[src/rtl/axi_conv_pkg.sv]
// Definitions shared by the AXI4->AXI3 address-channel converter and its
// write-data splitter.
package axi_conv_pkg;

    localparam int unsigned AXI3_MAX_BEATS = 16;
    localparam int unsigned AXI4_LEN_BITS  = 8;
    localparam int unsigned AXI3_LEN_BITS  = $clog2(AXI3_MAX_BEATS);

    typedef enum logic {
        AXI4_LOCK_NORMAL = 1'b0,
        AXI4_LOCK_EXCL   = 1'b1
    } axi4_lock_e;

    typedef enum logic [1:0] {
        AXI3_LOCK_NORMAL = 2'b00,
        AXI3_LOCK_EXCL   = 2'b01,
        AXI3_LOCK_LOCKED = 2'b10
    } axi3_lock_e;

endpackage

[src/rtl/axi_len_fifo.sv]
// Small synchronous FIFO holding {awlen, awid} for bursts whose W data is
// still to come; extra pointer bit separates full from empty.
module axi_len_fifo #(
    parameter int unsigned WIDTH = 12,
    parameter int unsigned DEPTH = 4
) (
    input  logic             ACLK,
    input  logic             ARESETN,
    input  logic             push,
    input  logic [WIDTH-1:0] push_data,
    output logic             full,
    input  logic             pop,
    output logic [WIDTH-1:0] pop_data,
    output logic             empty
);

    localparam int unsigned AW = $clog2(DEPTH);
    localparam int unsigned PW = AW + 1;

    logic [WIDTH-1:0] mem [DEPTH];
    logic [PW-1:0]    wr_ptr;
    logic [PW-1:0]    rd_ptr;
    logic             do_push;
    logic             do_pop;

    assign full     = (wr_ptr[AW] != rd_ptr[AW]) && (wr_ptr[AW-1:0] == rd_ptr[AW-1:0]);
    assign empty    = (wr_ptr == rd_ptr);
    assign do_push  = push & ~full;
    assign do_pop   = pop & ~empty;
    assign pop_data = mem[rd_ptr[AW-1:0]];

    always_ff @(posedge ACLK or negedge ARESETN) begin
        if (!ARESETN) begin
            wr_ptr <= '0;
            rd_ptr <= '0;
        end else begin
            if (do_push) wr_ptr <= wr_ptr + PW'(1);
            if (do_pop)  rd_ptr <= rd_ptr + PW'(1);
        end
    end

    always_ff @(posedge ACLK) begin
        if (do_push) mem[wr_ptr[AW-1:0]] <= push_data;
    end

endmodule

[src/rtl/axi4_to_axi3_wdata_splitter.sv]
// Re-frames an AXI4 W stream into AXI3 sub-bursts (full 16-beat bursts first,
// then the remainder), asserting WLAST by beat count alone.
module axi4_to_axi3_wdata_splitter
    import axi_conv_pkg::*;
#(
    parameter int unsigned DATA_WIDTH = 32,
    parameter int unsigned ID_WIDTH   = 4,
    parameter int unsigned AXI4_LEN_W = AXI4_LEN_BITS,
    parameter int unsigned AXI3_LEN_W = AXI3_LEN_BITS,
    parameter int unsigned LEN_DEPTH  = 4
) (
    input  logic                    ACLK,
    input  logic                    ARESETN,
    input  logic                    len_push,
    input  logic [AXI4_LEN_W-1:0]   len_in,
    input  logic [ID_WIDTH-1:0]     id_in,
    output logic                    len_full,
    input  logic [DATA_WIDTH-1:0]   s_wdata,
    input  logic [DATA_WIDTH/8-1:0] s_wstrb,
    input  logic                    s_wlast,
    input  logic                    s_wvalid,
    output logic                    s_wready,
    output logic [DATA_WIDTH-1:0]   m_wdata,
    output logic [DATA_WIDTH/8-1:0] m_wstrb,
    output logic [ID_WIDTH-1:0]     m_wid,
    output logic                    m_wlast,
    output logic                    m_wvalid,
    input  logic                    m_wready,
    output logic                    sub_done,
    output logic                    burst_done,
    output logic                    err
);

    localparam int unsigned REM_W   = AXI4_LEN_W + 1;
    localparam int unsigned ENTRY_W = AXI4_LEN_W + ID_WIDTH;
    localparam logic [AXI3_LEN_W-1:0] SUB_LAST = '1;

    localparam logic ST_IDLE   = 1'b0;
    localparam logic ST_ACTIVE = 1'b1;

    logic                  state_q;
    logic                  state_d;
    logic                  fifo_pop;
    logic                  fifo_empty;
    logic [ENTRY_W-1:0]    fifo_rdata;
    logic [AXI4_LEN_W-1:0] pop_len;
    logic [ID_WIDTH-1:0]   pop_id;
    logic [ID_WIDTH-1:0]   cur_id;
    logic [REM_W-1:0]      remaining;
    logic [AXI3_LEN_W-1:0] sub_cnt;
    logic                  active;
    logic                  last_beat;
    logic                  hs;

    axi_len_fifo #(
        .WIDTH (ENTRY_W),
        .DEPTH (LEN_DEPTH)
    ) u_len_fifo (
        .ACLK      (ACLK),
        .ARESETN   (ARESETN),
        .push      (len_push),
        .push_data ({len_in, id_in}),
        .full      (len_full),
        .pop       (fifo_pop),
        .pop_data  (fifo_rdata),
        .empty     (fifo_empty)
    );

    assign {pop_len, pop_id} = fifo_rdata;

    // Zero-latency pass-through while a burst is open.
    assign active    = (state_q == ST_ACTIVE);
    assign last_beat = (remaining == REM_W'(1));
    assign hs        = active & s_wvalid & m_wready;
    assign s_wready  = active & m_wready;
    assign m_wvalid  = active & s_wvalid;
    assign m_wdata   = s_wdata;
    assign m_wstrb   = s_wstrb;
    assign m_wid     = cur_id;
    assign m_wlast   = active & ((sub_cnt == SUB_LAST) | last_beat);

    always_ff @(posedge ACLK or negedge ARESETN) begin
        if (!ARESETN) state_q <= ST_IDLE;
        else          state_q <= state_d;
    end

    always_comb begin
        state_d  = state_q;
        fifo_pop = 1'b0;
        case (state_q)
            ST_IDLE: begin
                if (!fifo_empty) begin
                    fifo_pop = 1'b1;
                    state_d  = ST_ACTIVE;
                end
            end
            ST_ACTIVE: begin
                if (hs && last_beat) state_d = ST_IDLE;
            end
            default: state_d = ST_IDLE;
        endcase
    end

    always_ff @(posedge ACLK or negedge ARESETN) begin
        if (!ARESETN) begin
            remaining <= '0;
            sub_cnt   <= '0;
            cur_id    <= '0;
        end else if (fifo_pop) begin
            remaining <= REM_W'(pop_len) + REM_W'(1);
            sub_cnt   <= '0;
            cur_id    <= pop_id;
        end else if (hs) begin
            remaining <= remaining - REM_W'(1);
            sub_cnt   <= m_wlast ? '0 : sub_cnt + AXI3_LEN_W'(1);
        end
    end

    // A dropped push and a misplaced s_wlast both surface on err.
    always_ff @(posedge ACLK or negedge ARESETN) begin
        if (!ARESETN) begin
            sub_done   <= 1'b0;
            burst_done <= 1'b0;
            err        <= 1'b0;
        end else begin
            sub_done   <= hs & m_wlast;
            burst_done <= hs & last_beat;
            err        <= (len_push & len_full) | (hs & (s_wlast != last_beat));
        end
    end

endmodule

[config.mk]
export PLATFORM = ihp-sg13g2
export DESIGN_NAME = axi4_to_axi3_wdata_splitter
export DESIGN_NICKNAME = d
export VERILOG_FILES = /design/src/rtl/axi_conv_pkg.sv /design/src/rtl/axi_len_fifo.sv /design/src/rtl/axi4_to_axi3_wdata_splitter.sv
export SDC_FILE = /design/constraint.sdc
export NUM_CORES = 1
export LEC_CHECK = 0
export BUFFER_PORTS_ARGS = -buffer_cell sg13g2_buf_2
export CAP_MARGIN = 15
export CORE_MARGIN = 25
export CORE_UTILIZATION = 49
export CTS_BUF_LIST = sg13g2_buf_16
export CTS_CLUSTER_DIAMETER = 30
export CTS_CLUSTER_SIZE = 7
export DETAILED_ROUTE_END_ITERATION = 7
export GPL_TIMING_DRIVEN = 0
export HOLD_SLACK_MARGIN = 0.1
export PLACE_DENSITY = 0.78
export RECOVER_POWER = 100
export SYNTH_ARGS = -nofsm -noshare
export SYNTH_HDL_FRONTEND = slang
export SYNTH_SLANG_ARGS = --single-unit
[constraint.sdc]
create_clock -name ACLK -period 1.25 [get_ports ACLK]
set_clock_uncertainty 0.1 [all_clocks]
set_input_delay 0.25 -clock ACLK [delete_from_list [all_inputs] [get_ports ACLK]]
set_output_delay 0.25 -clock ACLK [all_outputs]
set_load 0.01 [all_outputs]
==> results of run 1 <==
placed cells by master, fill, tap and decap left out, types with 2 or more instances in the layout:
| cell type | Yosys | final |
|---|---|---|
| nand3_1 | 9 | 9 |
| xor2_1 | 6 | 6 |
| nand4_1 | 4 | 4 |
| nor2b_1 | 3 | 2 |
| o21ai_1 | 12 | 12 |
| nor3_1 | 7 | 5 |
| tiehi | 1 | 48 |
| buf_8 | 0 | 15 |
| dlygate4sd3_1 | 0 | 3 |
| mux2_1 | 54 | 54 |
| inv_1 | 9 | 13 |
| nand2_1 | 11 | 10 |
| buf_2 | 3 | 28 |
| a21oi_1 | 10 | 10 |
| nand3b_1 | 2 | 2 |
| nor2_2 | 2 | 4 |
| and3_1 | 4 | 3 |
| dfrbpq_1 | 75 | 67 |
| mux4_1 | 12 | 12 |
| buf_1 | 42 | 123 |
| dfrbpq_2 | 0 | 8 |
| nor3_2 | 1 | 3 |
| nor2_1 | 10 | 8 |
| xnor2_1 | 18 | 18 |
| buf_4 | 4 | 6 |
| and2_1 | 5 | 5 |
| buf_16 | 2 | 27 |
worst max path at each step:
stage	end	slack [ns]	depth (start not counted)
2_1_floorplan	remaining[6]	-0.03	6
6_report	remaining[8]	-0.18	9
4_1_cts	remaining[7]	-0.11	8
5_1_grt	remaining[8]	-0.28	9
3_5_place_dp	u_len_fifo.mem[1][7]	-0.41	8
3_3_place_gp	remaining[8]	-0.19	7
per-stage QoR:
| step | utilization [%] | setup TNS (ns) | hold WS [ns] | cell area (µm²) | worst slack, ns |
|---|---|---|---|---|---|
| finish | 72.2 | -5.69 | 0.132 | 9560 | -0.183 |
| global route | 72.2 | -11.13 | 0.0645 | 9560 | -0.277 |
| CTS | 70.4 | -2.61 | 0.110 | 9320 | -0.105 |
| detailed placement | 59.1 | -16.72 | 0.211 | 7810 | -0.408 |
| global placement | 58.2 | -6.88 | 0.198 | 7700 | -0.191 |
| floorplan | - | -0.0288 | 0.186 | 7120 | -0.0288 |
power groups by stage:
stage                     logic, µW  clock network, µW  registers, µW
after floorplan                1320                  0           4870
after global placement         1570                  0           4960
after detailed placement       1650                  0           5000
after CTS                      2090               2800           5010
after global routing           2460               2900           5100
final                          2270               2770           5020
per-layer routing:
layer	track usage (%)	vias to the layer above	share of wire (%)
Metal4	0.222	0	3.5
Metal3	12.0	93	47
Metal2	16.6	1406	49
Metal5	0	-	0
Metal1	-	1471	-
critical path: stages (launching register included):
cell and delay, ns:
dfrbpq_2 0.19, buf_16 0.09, buf_16 0.07, mux4_1 0.20
nand4_1 0.16, buf_2 0.13, nor2_2 0.07, buf_1 0.09
nand3_1 0.11, o21ai_1 0.07
final cells by class:
class / count / area [µm²] / area share (%)
flip-flops and latches: 75 / 3690 / 38.6
multi-input cells: 173 / 2580 / 27.0
repair buffers: 139 / 1610 / 16.9
clock buffers: 17 / 771 / 8.07
plain buffers: 46 / 475 / 4.97
tie cells: 48 / 348 / 3.65
inverters: 9 / 50.8 / 0.532
clock inverters: 5 / 27.2 / 0.285
sequential cells by signal, indices dropped and copies added, names as in the netlist:
name,cells
remaining,9
u_len_fifo.wr_ptr,3
u_len_fifo.mem,48
m_wid,4
err,1
burst_done,1
u_len_fifo.rd_ptr,3
sub_cnt,4
active,1
sub_done,1
repair_timing:
item,in CTS,in global routing
endpoints found under the setup margin,61,69
gates cloned,0,0
gates resized for setup,60,22
setup buffers,37,27
endpoints found under the hold margin,0,4
hold buffers,0,3
pin swaps,18,12
kinds of logic after synthesis:
family | count (synthesis)
AND/OR/NAND/NOR | 60
buffers and inverters | 60
AO/OA/AOI/OAI | 23
XOR/XNOR | 24
other | 1
flip-flops | 75
multiplexers | 66
==> results.py, run 1 <==
metrics = {
    "routing": {
        "vias_per_cell": 5.80,
        "metal3_length_mm": 7.25,
        "avgRoutedWirePerCell_um": 30.0,
        "num_vias": 2970,
        "totalWireLength_mm": 15.4,
        "postRouteAntennaNets": 0,
        "drc_errors": 0,
        "wl_metal2_mm": 7.59,
        "drtPass1Iterations": 4,
        "wl_metal4_um": 536,
        "drtIter0Drc": 238,
    },
    "yosys": {
        "synth_compound_area_share_pct": 3.11,
        "synthCells": 309,
        "synth_comb_area_leader": "multiplexers",
        "synth_cell_types": 27,
        "synthTopCellsByArea": "dfrbpq_1 54%, mux2_1 14%, mux4_1 6.8%, buf_1 4.5%, xnor2_1 3.9%",
        "synth-main-ff-cell": "dfrbpq_1",
        "yosys.area.top_type": "dfrbpq_1",
        "synthMuxAreaShare_pct": 21.3,
        "yosys-top-cells-count": "75 x dfrbpq_1, 54 x mux2_1, 42 x buf_1, 18 x xnor2_1",
        "synthSimpleGateAreaFrac_pct": 8.16,
        "yosysWarnings": 1,
        "seq_area_frac_synth_pct": 54.4,
        "synth_area_um2": 6760,
        "syn-mean-instance-area_um2": 21.9,
        "synth_top_area_share_pct": 54.4,
        "synth_xor_area_share_pct": 5.15,
        "ys_ff_latch": 75,
        "yosysMostFrequentCell": "dfrbpq_1",
    },
    "power_and_ir_drop": {
        "p_seq_share_pct": 49.9,
        "p_sw_share_pct": 20.4,
        "clock_power_share_pct": 27.5,
        "p_per_area_nw_per_um2": 1050,
        "p_total_uw": 10100,
        "netSwitchingPower_uw": 2050,
        "p_leak_uw": 0.331,
        "pwr-share-comb_pct": 22.6,
        "worst_ir_drop_vdd_mv": 11.7,
        "p_int_uw": 8010,
    },
    "floorplanning": {
        "io_pins": 101,
        "die_h_um": 167,
        "die_width_um": 167,
        "dieArea_um2": 28000,
        "core-area_um2": 13200,
        "start_util_pct": 51.1,
        "rows": 30,
        "nWellTaps": 0,
    },
    "cts": {
        "numCtsBuffers": 17,
        "clk_path_buf_depth": 2,
        "clock_sinks": 75,
        "cts.clk_slew.worst_paths_ns": 0.03,
        "clk_latency_ns": 0.22,
        "htreeDepth": 4,
        "cts_tree": "built",
        "clockRootBuffer": "buf_16",
    },
    "placed_design": {
        "dp.final_hpwl_mm": 10.5,
        "place_inst": 435,
        "gp_congestion": 0.691,
        "portBuffers": 64,
    },
    "setup_path": {
        "crit_path_end_kind": "flop",
        "ff2ff_setup_slack_ns": -0.18,
        "critPathLaunch": "u_len_fifo.rd_ptr[0]",
        "worstPathRequired_ns": 1.22,
        "worstSetupStartpointType": "flop",
        "reg2reg_from": "u_len_fifo.rd_ptr[0]",
        "cp.arrival_ns": 1.41,
        "path_max_fanout": 6,
        "r2r_cells": 9,
        "r2r-end": "remaining[8]",
        "worst-setup-path-type": "flop to flop",
    },
    "run_status": {
        "status": "finished with violations",
        "failed_checks": "max-fanout violations, negative setup slack",
    },
    "timing": {
        "rsz0062_at_grt": "yes",
        "period_minus_slack_ns": 1.43,
        "drv_fanout": 1,
        "fin_ws_ns": -0.183,
        "min_period_over_period_pct": 115,
        "fmax_mhz": 698,
        "hold_viol": 0,
        "setup_viol": 68,
        "slew_viol_final": 0,
        "worstMarginPinSlew_ns": 0.288,
        "slew_headroom_pct": 88.5,
    },
    "cells_and_area": {
        "fin_nets": 563,
        "syn_to_final_growth_pct": 41.4,
        "fin_cells": 512,
        "drive_above_1_share_pct": 18.9,
        "n_fill_cell": 522,
        "diodes": 0,
    },
    "hold_path": {
        "hold_depth": 3,
        "hp-start": "len_push",
        "whs_endpoint": "err",
        "min_path_type": "input pin to flop",
    },
    "global_routing": {
        "overflow": 0,
        "grt_max_degree": 17,
        "grt_pass1_vias": 2889,
        "grt_use_total_pct": 7.07,
        "grt_pass1_wl_mm": 22.0,
        "grt_antenna_before_repair": 0,
    },
    "run": {
        "drv_cap": 0,
    },
}
Power figures use the tool's default switching activity.
==> run 2, diff against run 1 <==
CORE_UTILIZATION = 42   (was 49)
PLACE_DENSITY = 0.69   (was 0.78)
==> results.py, run 2 (synthesis results as in run 1) <==
metrics = {
    "run_status": {
        "status": "finished with violations",
        "failed_checks": "max-fanout violations, negative setup slack",
    },
    "cts": {
        "htreeDepth": 4,
        "cts_tree": "built",
        "clockRootBuffer": "buf_16",
        "hold_buffers": 0,
        "clock_sinks": 75,
        "clk_path_buf_depth": 2,
        "clk_latency_ns": 0.21,
        "cts.clk_slew.worst_paths_ns": 0.02,
        "numCtsBuffers": 17,
    },
    "power_and_ir_drop": {
        "p_sw_share_pct": 20.7,
        "p_seq_share_pct": 49.7,
        "netSwitchingPower_uw": 2080,
        "worst_ir_drop_vdd_mv": 25.2,
        "p_int_uw": 7990,
        "p_per_area_nw_per_um2": 1030,
        "clock_power_share_pct": 28.1,
        "pwr-share-comb_pct": 22.2,
        "p_leak_uw": 0.470,
    },
    "routing": {
        "wl_metal4_um": 450,
        "drc_errors": 0,
        "drtPass1Iterations": 4,
        "avgRoutedWirePerCell_um": 29.0,
        "wl_metal2_mm": 8.05,
        "metal3_length_mm": 6.97,
        "vias_per_cell": 5.47,
        "drtIter0Drc": 197,
        "postRouteAntennaNets": 0,
        "num_vias": 2916,
        "totalWireLength_mm": 15.5,
    },
    "cells_and_area": {
        "final_cell_area_um2": 9810,
        "drive_above_1_share_pct": 20.8,
        "syn_to_final_growth_pct": 45.2,
        "utilization_pct": 62.3,
        "final_cell_mix": "130 x buf_1, 69 x dfrbpq_1, 54 x mux2_1",
        "final_common_cell": "buf_1",
        "fin_nets": 574,
        "diodes": 0,
        "n_fill_cell": 736,
        "seq_area_um2": 3690,
        "multi_input_area_um2": 2630,
        "largest_register_ff_count": 48,
    },
    "setup_path": {
        "crit_path_end_kind": "flop",
        "worst-setup-path-type": "flop to flop",
        "cp.arrival_ns": 1.39,
        "reg2reg_from": "u_len_fifo.rd_ptr[0]",
        "ff2ff_setup_slack_ns": -0.16,
        "r2r_cells": 10,
        "r2r-end": "remaining[8]",
        "path_max_fanout": 6,
        "worstPathRequired_ns": 1.22,
        "worstSetupStartpointType": "flop",
    },
    "global_routing": {
        "grt_pass1_vias": 3079,
        "grt_antenna_before_repair": 0,
        "grt_max_degree": 17,
        "overflow": 0,
        "grt_use_total_pct": 6.49,
        "grt_pass1_wl_mm": 22.5,
    },
    "timing": {
        "worstMarginPinSlew_ns": 0.275,
        "period_minus_slack_ns": 1.41,
        "drv_fanout": 1,
        "slew_headroom_pct": 89.0,
        "fmax_mhz": 708,
        "slew_viol_final": 0,
        "fin_tns_setup_ns": -5.76,
        "min_period_over_period_pct": 113,
        "hold_viol": 0,
        "setup_viol": 64,
        "fin_ws_ns": -0.163,
        "rsz0062_at_grt": "yes",
    },
    "hold_path": {
        "whs_endpoint": "u_len_fifo.mem[3][3]",
        "hold_depth": 2,
        "min_path_type": "input pin to flop",
        "hp-start": "id_in[3]",
    },
    "floorplanning": {
        "nWellTaps": 0,
        "die_width_um": 177,
        "start_util_pct": 42.9,
        "dieArea_um2": 31300,
        "die_h_um": 177,
        "rows": 33,
        "io_pins": 101,
        "core-area_um2": 15700,
    },
    "placed_design": {
        "portBuffers": 64,
        "postPlaceCellArea_um2": 7810,
        "place_ws_ns": -0.445,
        "gp_congestion": 0.641,
        "dp.final_hpwl_mm": 10.7,
    },
    "run": {
        "drv_cap": 0,
    },
}
## run 2: cell types whose count changed in the layout (fill, tap and decap cells not counted), sizes merged
| cell | delta |
|---|---|
| buf | +14 |
| dlygate4sd3 | -3 |
| inv | +10 |
## run 2: layout make-up
cell class | instances | share of cell area (%)
multi-input combinational | 173 | 26.8
tie | 48 | 3.55
timing repair buffer | 151 | 18.0
sequential | 75 | 37.5
buffer | 45 | 4.86
inverter | 9 | 0.555
clock buffer | 17 | 7.86
clock inverter | 15 | 0.832
## run 2: stage by stage
stage               hold WS [ns]  total power, µW  cells
floorplan                  0.186             6190    356
global placement           0.197             6550    420
finish                     0.155            10100    533
detailed placement         0.201             6660    435
global route               0.143            10500    533
CTS                        0.126             9900    518
## run 2: worst max path at each step
| stage | from | endpoint | slack (ns) | depth (start not counted) |
|---|---|---|---|---|
| 3_3_place_gp | u_len_fifo.rd_ptr[1] | u_len_fifo.mem[2][2] | -0.21 | 6 |
| 3_5_place_dp | u_len_fifo.rd_ptr[1] | u_len_fifo.mem[0][9] | -0.45 | 8 |
| 4_1_cts | u_len_fifo.rd_ptr[0] | remaining[6] | -0.15 | 8 |
| 2_1_floorplan | u_len_fifo.rd_ptr[0] | remaining[6] | -0.03 | 6 |
| 6_report | u_len_fifo.rd_ptr[0] | remaining[8] | -0.16 | 10 |
| 5_1_grt | u_len_fifo.rd_ptr[0] | remaining[8] | -0.23 | 10 |
## run 2: worst max-delay path, cell delays in order, from the launching register on
cell and delay (ns):
dfrbpq_2 0.19, buf_16 0.08, buf_2 0.07, mux4_1 0.21, nand4_1 0.12, buf_4 0.11
buf_8 0.07, nor2_2 0.08, buf_1 0.10, nand3_1 0.07, o21ai_1 0.05
## run 2: timing repair
item | CTS | global route
cloned | 0 | 0
gates resized for setup | 57 | 53
pin swaps | 21 | 25
endpoints found under the setup margin | 65 | 74
setup buffers | 58 | 25
## run 2: metal layers
metal   part of all wire (%)  GRT usage [%]  up-vias
Metal5                     0              0        -
Metal4                   2.9              0        0
Metal3                    45           10.7       63
Metal2                    52           15.7     1354
Metal1                     -              -     1499
## run 2: power by group through the flow
stage / sequential, µW / combinational, µW / clock, µW
CTS: 4990 / 2050 / 2860
floorplan: 4870 / 1320 / 0
finish: 5000 / 2240 / 2830
global route: 5080 / 2430 / 2960
detailed placement: 5000 / 1660 / 0
global placement: 4970 / 1580 / 0
